### src/rtl/fetch_stage.sv
// ----------------------------------------------------------------------------
// fetch_stage
//   Instruction-fetch stage of the 16-bit CPU. Owns the 12-bit PC, presents it
//   to instruction memory, and registers the returned word together with its
//   PC into the IF/ID pipeline register.
//
//   Ports
//     clk, rst_n       clock, asynchronous active-low reset
//     stall            hazard hold: freezes PC, IF/ID, state and fetch_count
//     redirect_valid   branch/jump taken; loads redirect_pc and flushes IF/ID
//     redirect_pc      redirect target
//     PCAdd_pc         current PC to instruction memory (straight from the reg)
//     M_instruction    instruction word read combinationally at PCAdd_pc
//     if_instruction   IF/ID instruction
//     if_pc            IF/ID PC of if_instruction
//     if_valid         IF/ID holds a real instruction (0 = bubble)
//     halted           stage is in HALT
//     fetch_count      valid instructions delivered, saturating at 16'hFFFF
// ----------------------------------------------------------------------------
module fetch_stage #(
    parameter logic [11:0] RESET_PC    = 12'h000,
    parameter logic [3:0]  HALT_OPCODE = 4'hF
) (
    input  logic        clk,
    input  logic        rst_n,
    input  logic        stall,
    input  logic        redirect_valid,
    input  logic [11:0] redirect_pc,
    output logic [11:0] PCAdd_pc,
    input  logic [15:0] M_instruction,
    output logic [15:0] if_instruction,
    output logic [11:0] if_pc,
    output logic        if_valid,
    output logic        halted,
    output logic [15:0] fetch_count
);

    typedef enum logic {
        RUN  = 1'b0,
        HALT = 1'b1
    } state_t;

    typedef struct packed {
        logic [15:0] instr;
        logic [11:0] pc;
        logic        valid;
    } ifid_t;

    state_t      state, state_nxt;
    logic [11:0] pc, pc_nxt;
    ifid_t       ifid, ifid_nxt;
    logic [15:0] cnt, cnt_nxt;
    logic        is_halt;

    assign is_halt = (M_instruction[15:12] == HALT_OPCODE);

    // State and datapath registers; reset is asynchronous so a mid-run
    // reset drops everything in flight without waiting for a clock edge.
    always_ff @(posedge clk or negedge rst_n) begin
        if (!rst_n) begin
            state <= RUN;
            pc    <= RESET_PC;
            ifid  <= '{instr: 16'h0000, pc: 12'h000, valid: 1'b0};
            cnt   <= 16'h0000;
        end else begin
            state <= state_nxt;
            pc    <= pc_nxt;
            ifid  <= ifid_nxt;
            cnt   <= cnt_nxt;
        end
    end

    // Next-state: redirect beats stall beats normal fetch / HALT handling.
    always_comb begin
        state_nxt = state;
        pc_nxt    = pc;
        ifid_nxt  = ifid;
        cnt_nxt   = cnt;
        if (redirect_valid) begin
            // Flush only the valid bit; data fields may go stale since
            // consumers qualify with if_valid. Any HALT word seen this
            // cycle is dropped along with the flushed fetch.
            pc_nxt         = redirect_pc;
            ifid_nxt.valid = 1'b0;
            state_nxt      = RUN;
        end else if (stall) begin
            // everything holds
        end else begin
            unique case (state)
                RUN: begin
                    ifid_nxt.instr = M_instruction;
                    ifid_nxt.pc    = pc;
                    ifid_nxt.valid = 1'b1;
                    if (cnt != 16'hFFFF) cnt_nxt = cnt + 16'd1;
                    if (is_halt) begin
                        // HALT itself is delivered valid; PC parks on it.
                        state_nxt = HALT;
                    end else begin
                        pc_nxt = pc + 12'd1;  // wraps FFF -> 000
                    end
                end
                HALT: begin
                    ifid_nxt.valid = 1'b0;
                end
                default: begin
                    state_nxt = RUN;
                end
            endcase
        end
    end

    assign PCAdd_pc       = pc;
    assign if_instruction = ifid.instr;
    assign if_pc          = ifid.pc;
    assign if_valid       = ifid.valid;
    assign halted         = (state == HALT);
    assign fetch_count    = cnt;

endmodule

### config.mk
export PLATFORM = ihp-sg13g2
export DESIGN_NAME = fetch_stage
export DESIGN_NICKNAME = d
export VERILOG_FILES = /design/src/rtl/fetch_stage.sv
export SDC_FILE = /design/constraint.sdc
export NUM_CORES = 1
export LEC_CHECK = 0
export ABC_AREA = 1
export BUFFER_PORTS_ARGS = -buffer_cell sg13g2_buf_2
export CORE_MARGIN = 25
export CORE_UTILIZATION = 47
export DETAILED_ROUTE_END_ITERATION = 10
export PLACE_DENSITY = 0.87
export SYNTH_ARGS = -nofsm -noshare
export SYNTH_HDL_FRONTEND = slang
export SYNTH_SLANG_ARGS = --single-unit
### constraint.sdc
create_clock -name clk -period 1.6 [get_ports clk]
set_input_delay 0.08 -clock clk [delete_from_list [all_inputs] [get_ports clk]]
set_output_delay 0.08 -clock clk [all_outputs]
set_load 0.1 [all_outputs]
==> results of run 1 <==
[worst reg2reg max path, delay by kind of cell, from the launching register on]
| kind | cells | stage delay (ps) |
|---|---|---|
| DFF | 1 | 200 |
| and+or+nand+nor | 10 | 1070 |
| buffers and inverters | 2 | 220 |
[per-stage QoR]
stage	TNS, ps	hold WS (ps)	utilization [%]	std cells	total power [uW]
after floorplan	-3210	151	-	270	3300
after global placement	0	245	58.7	382	3580
after detailed placement	0	245	58.7	382	3610
after CTS	0	128	68.6	444	4940
after global routing	-1220	125	70.3	461	5160
final	0	134	70.3	461	4980
[layer usage]
metal	GRT usage, %	routed length, um	up-vias
Metal5	0	0	-
Metal4	0	550	0
Metal3	10.5	5210	111
Metal2	19.9	6940	1250
Metal1	-	-	1335
[flip-flops by register name, indices dropped and copies added (netlist names)]
signal / count
if_pc: 12
halted: 1
if_valid: 1
PCAdd_pc: 12
fetch_count: 16
if_instruction: 16
[synth_stat cells (2+ instances only)]
cell type / n
nor3_2: 3
dfrbpq_1: 58
nand3_1: 35
nor2_1: 21
inv_1: 30
o21ai_1: 14
buf_4: 3
nand2_2: 2
a221oi_1: 2
mux2_1: 17
a21oi_1: 17
nand4_1: 2
buf_1: 7
nand2_1: 25
nor2b_1: 4
xnor2_1: 12
xor2_1: 3
nor3_1: 3
a22oi_1: 9
[kinds of logic (layout without fill, tap and decap cells)]
family,count (synthesis),in the layout,synth area share (%)
compound gates,42,42,8.35
xor+xnor,15,15,4.46
buf+inv,41,232,5.76
flops,58,58,58.2
mux,17,17,6.32
simple gates,97,97,16.9
[final timing paths]
path	depth (start not counted)	slack, ps	from	to
worst min register to register	2	300	if_instruction[12]$_DFFE_PN0P_	if_instruction[12]$_DFFE_PN0P_
worst min-delay path	2	130	rst_n	PCAdd_pc[1]$_DFFE_PN0P_
min in group clk	3	300	M_instruction[7]	if_instruction[7]$_DFFE_PN0P_
worst max-delay path	12	2	fetch_count[1]$_DFFE_PN0P_	fetch_count[3]$_DFFE_PN0P_
worst max register to register	12	2	fetch_count[1]$_DFFE_PN0P_	fetch_count[3]$_DFFE_PN0P_
max in group asynchronous	3	1150	rst_n	if_instruction[5]$_DFFE_PN0P_
[repair_timing]
item / 4_1_cts / 5_1_grt
endpoints found under the setup margin: 0 / 15
setup buffers: 0 / 17
gates resized for setup: 0 / 10
hold buffers: 30 / 0
endpoints found under the hold margin: 30 / 0
[power groups by stage]
stage | clock network, uW | logic (uW) | registers (uW)
floorplan | 0 | 217 | 3080
global placement | 0 | 1240 | 2340
detailed placement | 0 | 1260 | 2350
CTS | 1300 | 1310 | 2330
global route | 1380 | 1430 | 2350
finish | 1280 | 1360 | 2330
[cell type report]
cell class / count / area [um^2]
multi-input cells: 171 / 1790
inverters: 30 / 163
clock inverters: 6 / 32.7
repair buffers: 170 / 1710
fillers: 439 / 2950
clock buffers: 26 / 457
flip-flops and latches: 58 / 2860
==> impl_metrics.ini, run 1 <==
[final_layout]
n_antenna_cell = 0
fin_area_um2 = 7000
layout_common_cells = 92 x buf_2, 55 x buf_1, 50 x dfrbpq_1
areaGrowthSynthToFinish_pct = 43.3
drive_above_1_share_pct = 28.0
final_common_cell = buf_2
nNetsFinal = 480

[clocking]
cts_root_buffer = buf_4
cts-htree-levels = 4
cts_sinks = 58
clk_latency_ps = 330
cts_tree = done
clk_path_buf_depth = 2
numCtsBuffers = 17
clk_pin_slew_worst_paths_ps = 30

[routing]
routedWlPerCell_um = 27.5
vias_per_cell = 5.85
drc = 0
postRouteAntennaNets = 0
drt_first_pass_iters = 4
routed_wl_um = 12700
dr.first_iter.drc_count = 248
num_vias = 2696

[grt]
overflow = 0
grt_usage_pct = 7.33
grt_antenna_before_repair = 0
grt_pass1_wl_um = 18700
grt_pass1_vias = 2613
grt_max_degree = 17

[timing]
relSlewSlack_pct = 90.9
setup_viol = 0
drv_fanout = 1
tightest_slew_ps = 227
rsz0062_at_grt = yes
finalCritPeriodShare_pct = 99.9
slew_violations = 0
fin_crit_ps = 1600
max_freq_mhz = 626
fin_skew_ps = 4.67
finalHoldViolCount = 0
setup_ws_ps = 1.98

[pwr]
p_int_uw = 3390
pwr-share-clk_pct = 25.7
p_per_area_nw_per_um2 = 711
swShare_pct = 32.0
seqPwrFrac_pct = 46.9
p_leak_uw = 0.244
peakVddDrop_mv = 8.18
switchingPower_uw = 1590
pwr-share-comb_pct = 27.4

[floorplan]
die_y_um = 152
coreArea_um2 = 9950
initial_core_util_pct = 49.1
die_area_um2 = 23100
die_w_um = 152
ioPinCount = 90
rows = 26
taps = 0

[logic_synthesis]
yosys-top-cells-area = dfrbpq_1 58%, nand3_1 6.5%, mux2_1 6.3%, nand2_1 3.7%, xnor2_1 3.6%
synthDistinctLibCells = 22
yosysWarnings = 1
synth-seq-cells = 58
synth_top_area_share_pct = 58.2
syn_inst = 270
yosysSeqAreaShare_pct = 58.2
syn_area_um2 = 4880
syn_avg_cell_area_um2 = 18.1
synthFlopType = dfrbpq_1
synth_nets = 302
yosysTopAreaCell = dfrbpq_1

[critical_path]
required_ps = 1810
cp_top_family = simple AND/OR/NAND/NOR gates
slowest_delay_ps = 200
crit_type = reg2reg
crit_path_end_kind = register
crit_buf_inv = 2
start_kind = register
crit_chain = nand2_2 > nor3_2 > nand4_1 > nor3_2 > nand4_1 > buf_1 > nor2_2 > nand3_1 > nand2_2 > buf_8 > nand3_1 > nand2_1
worstPathArrival_ps = 1810
crit_fanout = 7
worst_path_max_delay_cell = dfrbpq_2

[placement]
dpl.hpwl_um = 8850
placed_area_um2 = 5850
io_buffers = 89
place_ws_ps = 44.6
place_congestion = 0.543

[run_status]
violations = max-fanout violations
outcome = complete, but fails checks

[hold_path]
hold_class = in2async

[flow_run]
cap_violations = 0
No activity file was read; power rests on OpenSTA's default activity.
==> run 2, diff against run 1 <==
Settings changed: CORE_UTILIZATION 47 to 52, PLACE_DENSITY 0.87 to 0.91.
Clock period 1.6 ns to 1.57 ns, I/O delays scaled along.
==> run 2 against run 1 <==
Net effect:
- the run still ends with max-fanout violations unresolved
- global-route usage up 0.20 points
- utilization rose by 6.3 points
- clock power barely moved
- setup slack better by 15 ps
- via count down 6.2%
- first-iteration DRC count down 23%
- largest cell class unchanged
- register-to-register slack better by 20 ps
- clock skew grew 0.55 ps
- worst hold slack got worse by 31 ps
- non-clock buffer count shrank 4
- total power grew 0.65%
- fmax increased by 2.9%
==> impl_metrics.ini, run 2 (synthesis gave the netlist of run 1 again) <==
[critical_path]
r2r-end = fetch_count[3]$_DFFE_PN0P_
crit_fanout = 4
start_kind = register
cp_common_cell = nor3_2
required_ps = 1770
crit_chain = nand2_2 > nor3_2 > nand4_1 > nor3_2 > nand4_1 > buf_2 > nor3_2 > nand3_1 > buf_2 > nand3_1 > nand2_1
crit_type = reg2reg
crit_buf_inv = 2
slowest_delay_ps = 190
cp_top_family = simple AND/OR/NAND/NOR gates
reg2reg_slack_ps = 20
r2r_start = fetch_count[0]$_DFFE_PN0P_
crit_path_end_kind = register
r2r_cells = 11
worst_path_max_delay_cell = dfrbpq_2
worstPathArrival_ps = 1760

[routing]
drt_first_pass_iters = 4
routed_wl_um = 11900
num_vias = 2530
dr_wl_metal4_um = 411
wl_metal2_um = 6660
postRouteAntennaNets = 0
drc = 0
dr.first_iter.drc_count = 192
vias_per_cell = 5.55
routedWlPerCell_um = 26.1
wl_metal3_um = 4800

[final_layout]
drive_above_1_share_pct = 28.7
layout_common_cells = 95 x buf_2, 50 x dfrbpq_1, 48 x buf_1
final_common_cell = buf_2
fin_util_pct = 76.6
n_antenna_cell = 0
areaGrowthSynthToFinish_pct = 42.3
nNetsFinal = 476
fin_cells = 456

[timing]
finalHoldViolCount = 0
setup_ws_ps = 17.0
max_freq_mhz = 644
relSlewSlack_pct = 89.9
drv_fanout = 1
setup_viol = 0
finalCritPeriodShare_pct = 98.9
fin_skew_ps = 5.22
tightest_slew_ps = 253
rsz0062_at_grt = yes
fin_setup_tns_ps = 0
worst_hold_slack_ps = 102
slew_violations = 0
fin_crit_ps = 1550

[hold_path]
hold_depth = 3
hp-start = redirect_valid
hold_end = PCAdd_pc[1]$_DFFE_PN0P_
hold_class = in2reg

[clocking]
numCtsBuffers = 17
clk_pin_slew_worst_paths_ps = 30
cts_tree = done
clk_latency_ps = 330
cts_root_buffer = buf_4
cts_sinks = 58
clk_path_buf_depth = 2
cts-htree-levels = 4

[placement]
place_ws_ps = 38.3
dp.cells = 381
io_buffers = 89
dpl.hpwl_um = 8500
place_congestion = 0.532

[grt]
grt_max_degree = 17
grt_antenna_before_repair = 0
grt_usage_pct = 7.54
grt_pass1_wl_um = 17800
overflow = 0
grt_pass1_vias = 2560

[run_status]
outcome = complete, but fails checks
violations = max-fanout violations

[floorplan]
ioPinCount = 90
coreArea_um2 = 9070
die_area_um2 = 21600
rows = 25
die_w_um = 147
taps = 0
initial_core_util_pct = 53.8
die_y_um = 147

[flow_run]
cap_violations = 0

[pwr]
p_leak_uw = 0.192
p_per_area_nw_per_um2 = 721
peakVddDrop_mv = 7.54
## run 2: changes by cell type in the layout (fill, tap and decap cells not counted), sizes merged
cell / delta
buf: -5
## run 2: power breakdown
group	internal (uW)	switching (uW)
sequential	2270	105
clock	834	439
combinational	326	1040
total	3430	1580
## run 2: area by class of cell
type / instances / area [um^2]
timing repair buffer: 166 / 1670
sequential: 58 / 2860
clock inverter: 6 / 32.7
fill: 362 / 2120
clock buffer: 25 / 450
multi-input combinational: 171 / 1780
inverter: 30 / 165
## run 2: worst max-delay path by stage
stage	start	to	slack, ps	depth (start not counted)
2_1_floorplan	fetch_count[1]$_DFFE_PN0P_	fetch_count[4]$_DFFE_PN0P_	-270	10
3_3_place_gp	fetch_count[0]$_DFFE_PN0P_	fetch_count[10]$_DFFE_PN0P_	140	11
3_5_place_dp	fetch_count[0]$_DFFE_PN0P_	fetch_count[13]$_DFFE_PN0P_	40	11
4_1_cts	fetch_count[0]$_DFFE_PN0P_	fetch_count[13]$_DFFE_PN0P_	30	11
5_1_grt	fetch_count[0]$_DFFE_PN0P_	fetch_count[3]$_DFFE_PN0P_	-120	11
6_report	fetch_count[0]$_DFFE_PN0P_	fetch_count[3]$_DFFE_PN0P_	20	11
## run 2: worst register-to-register path, stage by stage, from the launching register on
cell and delay [ps]:
dfrbpq_2 190, nand2_2 80, nor3_2 110, nand4_1 150, nor3_2 120, nand4_1 140, buf_2 120, nor3_2 100
nand3_1 140, buf_2 130, nand3_1 60, nand2_1 80
## run 2: timing repair
| action | 4_1_cts | 5_1_grt |
|---|---|---|
| setup buffers | 0 | 14 |
| hold endpoints to repair | 36 | 0 |
| endpoints found under the setup margin | 0 | 15 |
| hold buffers | 30 | 0 |
| gates resized for setup | 0 | 8 |
## run 2: layer usage
| metal | global-route usage [%] | vias up | share of wire (%) |
|---|---|---|---|
| Metal5 | 0 | - | 0.18 |
| Metal4 | 0.0639 | 2 | 3.5 |
| Metal3 | 11.3 | 72 | 40 |
| Metal2 | 19.8 | 1137 | 56 |
| Metal1 | - | 1319 | - |
## run 2: metrics by stage
step / instance area (um^2) / power [uW]
2_1_floorplan: 4910 / 3370
3_3_place_gp: 5860 / 3650
3_5_place_dp: 5860 / 3680
4_1_cts: 6830 / 5000
5_1_grt: 6950 / 5190
6_report: 6950 / 5010
==> run 3, diff against run 2 <==
Settings changed: CELL_PAD_IN_SITES_DETAIL_PLACEMENT set to 0, CELL_PAD_IN_SITES_GLOBAL_PLACEMENT set to 1, CORE_UTILIZATION 52 to 33, PLACE_DENSITY 0.91 to 0.77.
==> run 3 against run 2 <==
Net effect:
- the flow still finishes with violations (max-fanout violations)
- count of clock-buffer cells in the layout rose by 1
- die area rose by 37%
- critical path depth did not move
- global-route usage fell by 1.9 points
- via count fell by 4.5%
- fmax rose by 1.6%
==> impl_metrics.ini, run 3 (synthesis gave the netlist of run 1 again) <==
[run_status]
outcome = complete, but fails checks
violations = max-fanout violations

[floorplan]
die_area_um2 = 29500
die_w_um = 172
rows = 31
die_y_um = 172
initial_core_util_pct = 34.5
coreArea_um2 = 14200
taps = 0
ioPinCount = 90

[clocking]
clk_pin_slew_worst_paths_ps = 30
clk_path_buf_depth = 2
cts_root_buffer = buf_4
cts_sinks = 58
cts_tree = done
clk_latency_ps = 330
numCtsBuffers = 17
cts-htree-levels = 4

[critical_path]
cp_common_cell = nor3_2
reg2reg_slack_ps = 40
crit_type = reg2reg
required_ps = 1780
crit_fanout = 7
crit_buf_inv = 2
worst_path_max_delay_cell = dfrbpq_2
crit_path_end_kind = register
r2r_start = fetch_count[1]$_DFFE_PN0P_
slowest_delay_ps = 190
worstPathArrival_ps = 1740
r2r-end = fetch_count[3]$_DFFE_PN0P_
r2r_cells = 11
crit_chain = nand2_2 > nor3_2 > nand4_1 > nor3_2 > nand4_1 > buf_2 > nor3_2 > nand3_1 > buf_2 > nand3_1 > nand2_1
cp_top_family = simple AND/OR/NAND/NOR gates
start_kind = register

[routing]
num_vias = 2417
dr.first_iter.drc_count = 109
drc = 0
routedWlPerCell_um = 26.2
drt_first_pass_iters = 4
vias_per_cell = 5.38
postRouteAntennaNets = 0
routed_wl_um = 11700

[timing]
relSlewSlack_pct = 87.6
finalCritPeriodShare_pct = 97.4
fin_setup_tns_ps = 0
drv_fanout = 1
setup_viol = 0
max_freq_mhz = 654
slew_violations = 0
rsz0062_at_grt = yes
finalHoldViolCount = 0
tightest_slew_ps = 310
fin_crit_ps = 1530
fin_skew_ps = 3.47
setup_ws_ps = 40.9

[pwr]
power_uw = 5020
p_per_area_nw_per_um2 = 726
pwr-share-comb_pct = 27.1
swShare_pct = 31.4
p_leak_uw = 0.500
p_int_uw = 3440
peakVddDrop_mv = 5.80
seqPwrFrac_pct = 47.0
switchingPower_uw = 1580
pwr-share-clk_pct = 25.9

[grt]
grt_use_metal2_pct = 13.9
overflow = 0
grtUsagemetal3_pct = 8.99
grt_antenna_before_repair = 0
grt_usage_pct = 5.60
grt_max_degree = 17
grt_pass1_vias = 2611
grt_pass1_wl_um = 17900
busiest_layer = Metal2
grtUsagemetal4_pct = 0

[final_layout]
n_antenna_cell = 0
fin_util_pct = 48.8
areaGrowthSynthToFinish_pct = 41.6
layout_common_cells = 96 x buf_2, 50 x dfrbpq_1, 38 x buf_1
nNetsFinal = 468
final_common_cell = buf_2
fin_area_um2 = 6910
drive_above_1_share_pct = 29.2

[placement]
place_ws_ps = 6.41
place_congestion = 0.526
io_buffers = 89
dpl.hpwl_um = 8830
placed_area_um2 = 5870

[hold_path]
hold_depth = 3
hp-start = redirect_valid
hold_class = in2reg
hold_end = PCAdd_pc[2]$_DFFE_PN0P_

[flow_run]
cap_violations = 0
-- run 3: worst max path at each step --
stage,from,to,slack (ps),depth (start not counted)
floorplan,fetch_count[1]$_DFFE_PN0P_,fetch_count[4]$_DFFE_PN0P_,-270,10
global placement,fetch_count[0]$_DFFE_PN0P_,fetch_count[1]$_DFFE_PN0P_,100,11
detailed placement,fetch_count[0]$_DFFE_PN0P_,fetch_count[11]$_DFFE_PN0P_,6,11
CTS,fetch_count[0]$_DFFE_PN0P_,fetch_count[13]$_DFFE_PN0P_,10,11
global route,fetch_count[1]$_DFFE_PN0P_,fetch_count[1]$_DFFE_PN0P_,-80,11
finish,fetch_count[1]$_DFFE_PN0P_,fetch_count[3]$_DFFE_PN0P_,40,11
-- run 3: worst reg2reg max path, delay by kind of cell (launching register included) --
kind	cells	stage delay, ps
buffers and inverters	2	270
flip-flops	1	190
AND/OR/NAND/NOR	9	950
-- run 3: stage by stage --
| stage | std cells | hold WS [ps] |
|---|---|---|
| 6_report | 449 | 101 |
| 5_1_grt | 449 | 111 |
| 4_1_cts | 443 | 90.6 |
| 3_5_place_dp | 381 | 246 |
| 3_3_place_gp | 381 | 241 |
| 2_1_floorplan | 270 | 150 |
-- run 3: repair_timing --
action	CTS	global route
setup endpoints to repair	2	16
pin swaps	0	6
resized for setup	1	3
hold endpoints to repair	32	0
hold buffers	30	0
setup buffers	0	6
gates cloned	0	0
-- run 3: area by class of cell --
cell class                 instances  area (um^2)
multi-input combinational        171         1770
clock inverter                     6         32.7
fill                             834         7260
clock buffer                      26          457
timing repair buffer             158         1630
sequential                        58         2860
inverter                          30          163
-- run 3: per-layer routing --
metal	share of wire, %	wire length (um)	vias up
Metal4	0.67	79	0
Metal2	54	6350	1100
Metal1	-	-	1304
Metal5	0	0	-
Metal3	45	5320	13
-- run 3: power by group through the flow --
stage	logic [uW]	clock network [uW]	registers [uW]
floorplan	221	0	3140
global placement	1300	0	2380
detailed placement	1300	0	2380
CTS	1350	1330	2370
global route	1430	1390	2380
finish	1360	1300	2360
